## src/rtl/spi_frame_ctrl.sv

```systemverilog
// SPI frame controller: checks each cs-low frame is 128 bits, loads the AES key
// frames, then issues one core operation per data frame and holds the result.
module spi_frame_ctrl #(
    parameter int Nk = 4
) (
    input  logic              clk,
    input  logic              rst,
    input  logic              cs,
    input  logic [127:0]      spi_data,
    input  logic              core_done,
    input  logic [127:0]      core_out,
    output logic [Nk*32-1:0]  key,
    output logic [127:0]      block_in,
    output logic              core_start,
    output logic [127:0]      result,
    output logic              result_valid,
    output logic              key_ready,
    output logic              busy,
    output logic              frame_err
);
    localparam int unsigned KW  = Nk * 32;
    localparam int unsigned KF  = (KW + 127) / 128;
    localparam int unsigned IW  = $clog2(KF + 1);
    localparam int unsigned REM = KW - 128 * (KF - 1);

    typedef enum logic [1:0] {KEY, DATA, START, WAIT} state_t;

    state_t         state;
    state_t         state_next;
    logic           cs_q;
    logic [8:0]     bit_cnt;
    logic [IW-1:0]  key_idx;
    logic           frame_end;
    logic           frame_ok;
    logic           key_load;
    logic           data_load;
    logic           last_key;

    always_comb begin
        frame_end = !cs_q && cs;
        frame_ok  = frame_end && (bit_cnt == 9'd128);
        key_load  = frame_ok && (state == KEY);
        data_load = frame_ok && (state == DATA);
        last_key  = (key_idx == IW'(KF - 1));
    end

    always_ff @(posedge clk or negedge rst) begin
        if (!rst) begin
            state <= KEY;
        end else begin
            state <= state_next;
        end
    end

    always_comb begin
        state_next = state;
        core_start = 1'b0;
        busy       = 1'b0;
        case (state)
            KEY:   if (key_load && last_key) state_next = DATA;
            DATA:  if (data_load) state_next = START;
            START: begin
                core_start = 1'b1;
                busy       = 1'b1;
                state_next = WAIT;
            end
            WAIT: begin
                busy = 1'b1;
                if (core_done) state_next = DATA;
            end
            default: state_next = KEY;
        endcase
    end

    always_ff @(posedge clk or negedge rst) begin
        if (!rst) begin
            cs_q         <= 1'b1;
            bit_cnt      <= '0;
            key_idx      <= '0;
            key          <= '0;
            key_ready    <= 1'b0;
            block_in     <= '0;
            result       <= '0;
            result_valid <= 1'b0;
            frame_err    <= 1'b0;
        end else begin
            cs_q      <= cs;
            // Any completed frame not consumed as key or data is rejected,
            // which covers bad lengths and overruns during an operation.
            frame_err <= frame_end && !(key_load || data_load);

            if (frame_end) begin
                bit_cnt <= '0;
            end else if (!cs && bit_cnt != 9'h1FF) begin
                bit_cnt <= bit_cnt + 9'd1;
            end

            if (key_load) begin
                key_idx <= key_idx + IW'(1);
                if (last_key) begin
                    key[REM-1:0] <= spi_data[REM-1:0];
                    key_ready    <= 1'b1;
                end else if (KF > 1) begin
                    key[KW-1 -: 128] <= spi_data;
                end
            end

            if (data_load) begin
                block_in     <= spi_data;
                result_valid <= 1'b0;
            end

            if (state == WAIT && core_done) begin
                result       <= core_out;
                result_valid <= 1'b1;
            end
        end
    end

endmodule
```

## config.mk

```make
export PLATFORM = ihp-sg13g2
export DESIGN_NAME = spi_frame_ctrl
export DESIGN_NICKNAME = d
export VERILOG_FILES = /design/src/rtl/spi_frame_ctrl.sv
export SDC_FILE = /design/constraint.sdc
export NUM_CORES = 1
export LEC_CHECK = 0
export ABC_AREA = 1
export BUFFER_PORTS_ARGS = -buffer_cell sg13g2_buf_2
export CAP_MARGIN = 20
export CELL_PAD_IN_SITES_DETAIL_PLACEMENT = 0
export CELL_PAD_IN_SITES_GLOBAL_PLACEMENT = 2
export CORE_MARGIN = 17
export CORE_UTILIZATION = 33
export CTS_CLUSTER_SIZE = 8
export DETAILED_ROUTE_END_ITERATION = 6
export PLACE_DENSITY_LB_ADDON = 0.1
export SYNTH_ARGS = -nofsm -noshare
export SYNTH_HDL_FRONTEND = slang
export SYNTH_SLANG_ARGS = --single-unit
```

## constraint.sdc

```tcl
create_clock -name clk -period 1.3 [get_ports clk]
set_input_delay 0.065 -clock clk [delete_from_list [all_inputs] [get_ports clk]]
set_output_delay 0.065 -clock clk [all_outputs]
set_load 0.05 [all_outputs]
```

# ---- Word level (Yosys, flattened, before mapping)
# Index checks and enable logic that the tools add are counted.
dict set report op_classes {
  reduce_logical 18
  add_sub_neg 2
  muxes 10
  n_eq_ne 8
  bitwise 1
}
# op count
set ops {}
lappend ops {{9-bit two-way mux} 2}
lappend ops {{9-bit by 1-bit adder with 9-bit output, second input constant} 1}
lappend ops {{9-bit by 8-bit equality test with 1-bit output, second input constant} 1}
lappend ops {{9-bit != test, second input constant} 1}
lappend ops {{1-bit logical AND} 8}
lappend ops {{2-bit one-hot mux with 4 select lines} 1}
lappend ops {{2-bit two-way mux} 3}
lappend ops {{2-bit equality test, second input constant} 2}
lappend ops {{1-bit two-way mux} 4}
lappend ops {{2-bit != test, second input constant} 2}
lappend ops {{2-bit nonzero test} 2}
lappend ops {{1-bit logical NOT} 3}
lappend ops {{3-bit AND reduction} 1}
lappend ops {{2-bit by 1-bit equality test with 1-bit output, second input constant} 1}
lappend ops {{2-bit logical NOT} 1}
lappend ops {{2-bit by 1-bit != test with 1-bit output, second input constant} 1}
lappend ops {{2-bit AND reduction} 1}
lappend ops {{2-bit OR reduction} 1}
lappend ops {{1-bit adder, second input constant} 1}
lappend ops {{1-bit logical OR} 1}
lappend ops {{1-bit inverter} 1}
dict set report totals {
  in_bits 260
  word_cells 49
  reg_bits 400
  out_inout_bits 389
}

# ---- Logic depth before layout (Yosys ltp)
# Gate-level depths: netlist of the first run.
dict set report logic_depth {
  depth_word 7
  depth_mapped 13
  mapped_depth_nobuf 9
}

# ---- Worst setup path after synthesis of the first run
# No wires, ideal clock.
dict set report synth_timing {
  path_type {register to register}
  from {reg cs_q}
  to {reg key[74]}
  n_path_buf 4
  synth_period_minus_slack_ns 1.159
  path_stages_with_launch 14
  path_slack_ns 0.141
  arrival_time_ns 1.037
  path_cell_list {dfrbpq_1 -> nand2_2 -> buf_8 -> inv_4 -> nand2_2 -> nor2_2 -> nand2_2 -> nor3_2 -> nand2_2 -> buf_8 -> buf_16 -> buf_16 -> nand2_1 -> o21ai_1}
}
dict set report synth_via {
  elab_chain_cells 5
}
# item line_no
set synth_lines {}
lappend synth_lines {{from (decl)} 30} ;# logic cs_q;
lappend synth_lines {{from (signal assigned)} 87} ;# cs_q <= cs;
lappend synth_lines {{1-bit logical NOT} 40} ;# frame_end = !cs_q && cs;
lappend synth_lines {{1-bit logical AND} 40}
lappend synth_lines {{1-bit logical AND} 41} ;# frame_ok = frame_end && (bit_cnt == 9'd128);
lappend synth_lines {{1-bit logical AND} 42} ;# key_load = frame_ok && (state == KEY);
lappend synth_lines {{2-bit AND reduction (no source line)} -}
lappend synth_lines {{to (signal, indexed assignment)} 101} ;# key[REM-1:0] <= spi_data[REM-1:0];
lappend synth_lines {{to (signal, indexed assignment)} 104} ;# key[KW-1 -: 128] <= spi_data;
lappend synth_lines {{to (decl)} 12} ;# output logic [Nk*32-1:0] key,
# No other way between the ends.
# A chain may end at the register's enable or synchronous reset.

# ---- Worst setup path in the final report of the first run
dict set report layout_timing {
  from {in cs}
  to {reg key[87]}
}
dict set report layout_via {
  elab_chain_cells 4
}
# item line_no
set layout_lines {}
lappend layout_lines {{from (decl)} 8} ;# input logic cs,
lappend layout_lines {{1-bit logical AND} 40}
lappend layout_lines {{1-bit logical AND} 41}
lappend layout_lines {{1-bit logical AND} 42}
lappend layout_lines {{2-bit AND reduction (no source line)} -}
# No other way between the ends.

==> out/metrics.yaml, run 1 <==
status: "complete, but fails checks"
violations: "setup timing"
muxShareOfSynthArea_pct: 7.97
drive_gt1_share_pct: 36.1
grt-ovfl-total: 0
synthesis.area_mm2: 0.0291
drv_fanout: 0
cts_buffers: 59
ant_nets: 0
worst-setup-path-type: "in -> reg"
synth-simple-area-share_pct: 8.10
vias: 13100
synth_xor_area_share_pct: 0.249
ys_warn_count: 1
synth-compound-area-share_pct: 8.10
fin_area_mm2: 0.0446
first_global_vias: 14500
path_clk_slew_ns: 0.02
timing.final.ws_setup_ns: -0.0716
setup_viol: 104
via_per_inst: 5.33
fin_skew_ns: 0.00588
root_buffer: "buf_16"
synth_top_area_share_pct: 67.3
rows: 78
syn_nets: 1580
r2r_start: "bit_cnt[4]"
fillers: 4870
finalCritPeriodShare_pct: 106
initial_core_util_pct: 33.3
gr-usage-all-layers_pct: 9.11
dr.pass1.iters: 6
worstMarginPinSlew_ns: 0.247
finalCriticalPeriod_ns: 1.37
min_path_type: "in -> async"
syn2layout_area_growth_pct: 52.9
drc_errors: 0
ys_seq_elements: 400
dp_cells: 2118
crit_required_ns: 1.46
clock_latency_ns: 0.29
setup-tns-final_ns: -3.58
fmax_mhz: 729
relSlewSlack_pct: 90.1
wl_per_cell_um: 32.6
synth_area_per_cell_um2: 22.1
max-cap-violations: 0
htree_num_levels: 3
grt_first_pass_wirelength_mm: 113
port_buffers: 648
syn_inst: 1320
cts_sinks: 400
die_x_um: 331
yosysMostFrequentCell: "dfrbpq_1"
yosysUniqueCellTypes: 26
final_nets: 2722
slew_viol_final: 0
place_congestion: 0.627
ir_worst_vdd_uv: 32000
clockBufferDepth: 3
core_mm2: 0.0875
grt_setup_unrepaired: "yes"
worstSetupStartpoint: "cs"
cp-end-kind: "flop"
antenna_found_initial: 0
hold_viol_final: 0
grt_max_degree: 9
placed_cell_area_mm2: 0.0357
p_per_area_mw_per_mm2: 695
wirelength_mm: 80.4
ys.flop_type: "dfrbpq_1"
drt_iter0_markers: 549
dpl_worst_slack_ns: -0.0831
ios: 649
leakagePower_nw: 3080
dp_hpwl_mm: 64.9
synth_comb_area_leader: "buffers and inverters"
synth_commonest_cells: "400 x dfrbpq_1, 275 x nand2_1, 258 x o21ai_1"
arrival_ns: 1.53
yosysTopAreaCell: "dfrbpq_1"
crit_fanout: 8
final_cells: 2466
yosys-top-cells-area: "dfrbpq_1 67%, o21ai_1 8.0%, mux2_1 8.0%"
nWellTaps: 0
num_antenna_cells: 0
cp-start-kind: "input port"
die_h_um: 331
yosysSeqAreaShare_pct: 67.3
cts_tree: "built"
dieArea_mm2: 0.110
cells by family after synthesis:
kind of cell	Yosys count
flip-flops	400
AND/OR/NAND/NOR	312
AO/OA/AOI/OAI	260
buffers and inverters	215
multiplexers	128
XOR/XNOR	5
worst paths after layout:
kind                       slack (ns)            to  cells after the start
max                             -0.07       key[87]                     14
min                              0.16  block_in[87]                      2
max reg2reg                     -0.04       key[87]                     12
min reg2reg                      0.28       key[37]                      2
max in group asynchronous        0.67  block_in[57]                      4
min in group clk                 0.28       key[37]                      2
worst max-delay path, cell delays in order:
cell and delay, ns:
dlygate4sd3_1 0.43, nand2_2 0.11, inv_4 0.04, nand2_2 0.04
nor2_2 0.06, nand2_2 0.06, buf_2 0.09, nor3_2 0.09
nand2_2 0.10, buf_8 0.11, buf_16 0.08, buf_16 0.09
buf_16 0.08, o21ai_1 0.09
state kept, by name, summed over array words and instances (netlist names), 2 cells and up:
register	flops
key	128
block_in	128
result	128
state	2
bit_cnt	9
cell type report:
class	count	area [um2]	share of cell area, %
sequential	400	19600	44.0
timing repair buffer	1157	14000	31.5
multi-input combinational	705	7210	16.2
clock buffer	65	2950	6.62
inverter	139	780	1.75
power by group:
part	switching (mW)	internal, mW	total, mW
logic	1.46	1.18	2.64
clock network	3.69	7.26	10.9
registers	0.169	17.2	17.4
layer usage:
| layer | track usage (%) | routed length, um | vias up | share of wire, % |
|---|---|---|---|---|
| Metal4 | 0.0116 | 764 | 0 | 0.95 |
| Metal1 | - | - | 6916 | - |
| Metal3 | 14.9 | 35600 | 98 | 44 |
| Metal5 | 0 | 0 | - | 0 |
| Metal2 | 22.2 | 44000 | 6132 | 55 |
through the flow:
step,utilization (%),total power [mW],hold WS [ns]
finish,50.9,31.0,0.164
global route,50.9,31.7,0.167
CTS,49.5,31.1,-0.0692
detailed placement,40.8,19.6,0.246
global placement,40.8,19.6,0.243
floorplan,-,18.6,0.141
cells in the final DEF (no fill, tap or decap), types with 2 or more instances in the layout:
master and n:
nand2b_1 3, o21ai_1 258, buf_2 693, nand2_2 32, xnor2_1 5, nor2b_1 2, dfrbpq_2 3, nor2_1 4
inv_1 134, nor3_2 2, buf_4 26, inv_2 3, mux2_1 128, buf_1 120, buf_8 21, nor3_1 3
dfrbpq_1 397, buf_16 104, dlygate4sd3_1 258, nand3_1 11, nand2_1 249, a21oi_1 2, nor2_2 3
repair_timing:
item | CTS | global route
pin swaps | 12 | 35
gates resized for setup | 35 | 118
setup buffers | 12 | 15
hold buffers | 257 | 1
endpoints found under the setup margin | 6 | 234
hold endpoints to repair | 389 | 2
Power figures use the tool's default switching activity.
==> run 2: changes to the inputs <==
--- a/config.mk
+++ b/config.mk
@@ -6,7 +6,7 @@
 export NUM_CORES = 1
 export LEC_CHECK = 0
 export ABC_AREA = 1
-export BUFFER_PORTS_ARGS = -buffer_cell sg13g2_buf_2
+export BUFFER_PORTS_ARGS = -buffer_cell sg13g2_buf_4
 export CAP_MARGIN = 20
 export CELL_PAD_IN_SITES_DETAIL_PLACEMENT = 0
 export CELL_PAD_IN_SITES_GLOBAL_PLACEMENT = 2
@@ -15,6 +15,7 @@
 export CTS_CLUSTER_SIZE = 8
 export DETAILED_ROUTE_END_ITERATION = 6
 export PLACE_DENSITY_LB_ADDON = 0.1
+export SLEW_MARGIN = 20
 export SYNTH_ARGS = -nofsm -noshare
 export SYNTH_HDL_FRONTEND = slang
 export SYNTH_SLANG_ARGS = --single-unit
==> run 2 against run 1 <==
Net effect: the flow still finishes with violations (setup timing); wire length rose by 2.1%; sequential cell count is the same; worst hold slack got worse by 0.028 ns; first-iteration DRC count down 2.2%; critical path depth did not move; clock-buffer cell count unchanged; cell count rose by 0.45%; die area unchanged; combinational power rose by 14%; sequential power hardly changed; largest cell class unchanged.
==> out/metrics.yaml, run 2 (synthesized netlist as in run 1, its figures left out) <==
port_buffers: 648
core_mm2: 0.0875
final_common_cell: "buf_4"
min_path_type: "in -> async"
setup-tns-final_ns: -0.110
htree_num_levels: 3
nWellTaps: 0
fin_area_mm2: 0.0485
r2r_start: "bit_cnt[3]"
syn2layout_area_growth_pct: 66.6
crit_top_cell: "nand2_2"
initial_core_util_pct: 33.3
p_per_area_mw_per_mm2: 646
power_switching_mw: 5.35
slowest_stage: "dlygate4sd3_1"
wirelength_mm: 82.1
crit_fanout: 8
metal3_length_mm: 35.5
status: "complete, but fails checks"
cpPeakStageDelay_ns: 0.37
final_cell_mix: "661 x buf_4, 399 x dfrbpq_1, 259 x nand2_1"
grt_first_pass_wirelength_mm: 116
clockBufferDepth: 3
wl_metal2_mm: 45.2
grt-ovfl-total: 0
grt_max_degree: 9
vias: 13100
grt_setup_unrepaired: "yes"
drive_gt1_share_pct: 36.2
drv_fanout: 0
ant_nets: 0
slew_viol_final: 0
wl_metal4_mm: 1.28
pwr-share-clk_pct: 34.9
p_int_mw: 26.0
r2r_setup_slack_ns: 0
dieArea_mm2: 0.110
cts_buffers: 59
ff2ff_path_depth: 11
worstMarginPinSlew_ns: 0.248
final_cells: 2477
endpoint: "key[65]"
worstSetupStartpoint: "cs"
path_clk_slew_ns: 0.02
cp-end-kind: "flop"
cts_sinks: 400
root_buffer: "buf_16"
ios: 649
sw_frac_of_total_pct: 17.1
antenna_found_initial: 0
drt_iter0_markers: 537
hold_viol_final: 0
fin_skew_ns: 0.00757
setup_viol: 11
cp-start-kind: "input port"
ir_worst_vdd_uv: 21900
dr.pass1.iters: 4
leakagePower_nw: 2970
die_h_um: 331
num_antenna_cells: 0
dp_hpwl_mm: 66.9
timing.final.ws_setup_ns: -0.0238
via_per_inst: 5.31
finalCriticalPeriod_ns: 1.32
dp_cells: 2131
arrival_ns: 1.48
dpl_worst_slack_ns: -0.107
gr-usage-all-layers_pct: 9.41
first_global_vias: 14600
cts_tree: "built"
placed_cell_area_mm2: 0.0392
violations: "setup timing"
worst-setup-path-type: "in -> reg"
relSlewSlack_pct: 90.1
finalCritPeriodShare_pct: 102
clock_latency_ns: 0.29
fmax_mhz: 755
crit_required_ns: 1.45
die_x_um: 331
utilization_pct: 55.5
final_nets: 2733
wl_per_cell_um: 33.1
place_congestion: 0.617
max-cap-violations: 0
drc_errors: 0
pwr-share-seq_pct: 55.5
power_frac_comb_pct: 9.6
crit_chain: "dlygate4sd3_1 -> buf_4 -> nand2_2 -> inv_4 -> nand2_2 -> nor2_2 -> nand2_2 -> nor3_2 -> nand2_2 -> buf_8 -> buf_16 -> buf_16 -> buf_8 -> o21ai_1"
rows: 78
r2r-end: "key[65]"
reg_top3: "block_in: 128 flops, key: 128 flops, result: 128 flops"
run 2: worst max-delay path: cells and delay by family:
family          cells  cell delay, ns
compound gates      1            0.09
buf+inv             7            0.85
simple gates        6            0.47
run 2: final cells by class:
cell class / instances / area, um2
clock buffer: 65 / 2950
fill: 4505 / 38900
inverter: 139 / 782
multi-input combinational: 705 / 7180
sequential: 400 / 19600
timing repair buffer: 1168 / 18000
run 2: worst min path at each step:
stage | start | end | slack (ns)
after detailed placement | cs | cs_q | 0.24
after global placement | cs | cs_q | 0.24
after global routing | rst | result[66] | 0.08
after floorplan | cs | cs_q | 0.14
after CTS | rst | result[66] | 0.08
final | rst | result[66] | 0.14
run 2: through the flow:
stage	hold slack [ns]	power, mW
final	0.136	31.3
after global routing	0.0813	32.1
after CTS	0.0844	31.5
after detailed placement	0.238	20.0
after global placement	0.236	20.0
after floorplan	0.141	18.6
run 2: per-layer routing:
metal   GRT usage (%)  share of wire, %
Metal2           23.1                55
Metal3           15.1                43
Metal4          0.159               1.6
Metal5              0            0.0085
run 2: what timing repair did:
item,CTS,global route
pin swaps,1,49
endpoints found under the setup margin,24,227
hold buffers,258,0
gates resized for setup,8,201
setup buffers,5,21
endpoints found under the hold margin,389,0
run 2: power groups by stage:
stage	clock [mW]	combinational [mW]	sequential, mW
floorplan	0	0.359	18.2
finish	10.9	3.02	17.4
global route	11.5	3.17	17.4
CTS	11.1	3.03	17.4
detailed placement	0	2.52	17.5
global placement	0	2.50	17.5
==> run 3: changes to the inputs <==
--- a/config.mk
+++ b/config.mk
@@ -10,7 +10,7 @@
 export CAP_MARGIN = 20
 export CELL_PAD_IN_SITES_DETAIL_PLACEMENT = 0
 export CELL_PAD_IN_SITES_GLOBAL_PLACEMENT = 2
-export CORE_MARGIN = 17
+export CORE_MARGIN = 25
 export CORE_UTILIZATION = 33
 export CTS_CLUSTER_SIZE = 8
 export DETAILED_ROUTE_END_ITERATION = 6
==> run 3 against run 2 <==
Net effect: the run still ends with setup timing unresolved; clock power hardly changed; sequential share of layout area is 0.64 points higher; global-route usage is 0.18 points lower; combinational power hardly changed; critical path type unchanged; critical endpoint is now key[50]; largest cell class unchanged.
==> out/metrics.yaml, run 3 (synthesized netlist as in run 1, its figures left out) <==
grt-ovfl-total: 0
slew_viol_final: 0
final_cell_mix: "676 x buf_4, 398 x dfrbpq_1, 258 x o21ai_1, 258 x dlygate4sd3_1, 257 x nand2_1"
ir_worst_vdd_uv: 23300
cts_buffers: 59
power_mw: 31.4
cp-end-kind: "flop"
ios: 649
status: "complete, but fails checks"
fillers: 4539
dpl_worst_slack_ns: 0.00550
grt_max_degree: 9
finalCriticalPeriod_ns: 1.33
fmax_mhz: 751
cts_sinks: 400
die_h_um: 347
vias: 13100
cts_tree: "built"
first_global_vias: 14700
grt_setup_unrepaired: "yes"
core_mm2: 0.0875
relSlewSlack_pct: 90.0
htree_num_levels: 3
syn2layout_area_growth_pct: 64.0
violations: "setup timing"
wirelength_mm: 87.3
via_per_inst: 5.34
holdWs_ns: 0.0479
finalCritPeriodShare_pct: 102
port_buffers: 648
path_clk_slew_ns: 0.02
wl_per_cell_um: 35.6
final_nets: 2708
crit_required_ns: 1.46
num_antenna_cells: 0
grt_first_pass_wirelength_mm: 123
die_x_um: 347
antenna_found_initial: 0
placed_cell_area_mm2: 0.0390
fin_area_mm2: 0.0478
arrival_ns: 1.49
p_per_area_mw_per_mm2: 658
setup_viol: 38
min_path_type: "in -> async"
crit_fanout: 7
max-cap-violations: 0
leakagePower_nw: 3000
hold_viol_final: 0
clockBufferDepth: 3
place_congestion: 0.623
final_common_cell: "buf_4"
ant_nets: 0
timing.final.ws_setup_ns: -0.0314
worst-setup-path-type: "in -> reg"
drive_gt1_share_pct: 36.2
dieArea_mm2: 0.121
dr.pass1.iters: 4
dp_hpwl_mm: 71.7
gr-usage-all-layers_pct: 9.23
drv_fanout: 0
clock_latency_ns: 0.29
fin_skew_ns: 0.00935
setup-tns-final_ns: -0.393
worstMarginPinSlew_ns: 0.251
nWellTaps: 0
cp-start-kind: "input port"
initial_core_util_pct: 33.3
root_buffer: "buf_16"
drc_errors: 0
drt_iter0_markers: 565
rows: 78
reg_top3: "block_in: 128 flops, key: 128 flops, result: 128 flops"
==> run 3: cell types whose count changed in the layout (fill, tap and decap cells not counted), moves of 2 or more <==
cell,delta
buf_16,-14
buf_1,-12
buf_4,+15
buf_8,-10
buf_2,-4
nand2_1,-2
nand2_2,+2
==> run 3: path summary, 6_finish.rpt <==
check                                    to        from  slack, ns  cells after the start
worst max register to register      key[50]  bit_cnt[2]          0                     10
worst min register to register    key_ready   key_ready       0.28                      1
max in group asynchronous       result[119]         rst       0.67                      3
worst max-delay path                key[50]          cs      -0.03                     13
worst min-delay path              result[4]         rst       0.05                      1
min in group clk                  key_ready   key_ready       0.28                      1
==> run 3: critical path: stages <==
cell,delay [ns]
dlygate4sd3_1,0.37
buf_4,0.11
nand2_2,0.08
inv_4,0.04
nand2_2,0.04
nor2_2,0.05
nand2_2,0.07
nor3_2,0.12
nand2_2,0.13
buf_8,0.13
buf_4,0.09
buf_2,0.09
o21ai_1,0.10
==> run 3: stage by stage <==
step | std cells | utilization [%]
2_1_floorplan | 1320 | -
4_1_cts | 2441 | 52.8
3_3_place_gp | 2117 | 44.6
5_1_grt | 2452 | 54.6
3_5_place_dp | 2117 | 44.6
6_report | 2452 | 54.6
==> run 3: timing repair <==
item,CTS,global route
resized for setup,1,196
endpoints found under the hold margin,389,0
pin swaps,0,38
hold buffers,258,0
setup endpoints to repair,10,239
setup buffers,1,12
==> run 3: cell type report <==
cell class                      count  area [um2]  area share (%)
Sequential cell                   400       19600            41.0
Inverter                          139         787            1.65
Timing Repair Buffer             1143       17300            36.1
Multi-Input combinational cell    705        7190            15.0
Clock buffer                       65        2950            6.17
==> run 3: report_power, final <==
part	internal [mW]	total [mW]	switching, mW
registers	17.2	17.4	0.194
clock network	7.26	11.0	3.73
logic	1.53	3.04	1.51
==> run 3: per-layer routing <==
| layer | GRT usage [%] | vias to the layer above | routed length [um] |
|---|---|---|---|
| Metal5 | 0 | - | 0 |
| Metal4 | 0.0696 | 0 | 958 |
| Metal3 | 15.1 | 91 | 39100 |
| Metal2 | 22.5 | 6106 | 47300 |
| Metal1 | - | 6899 | - |
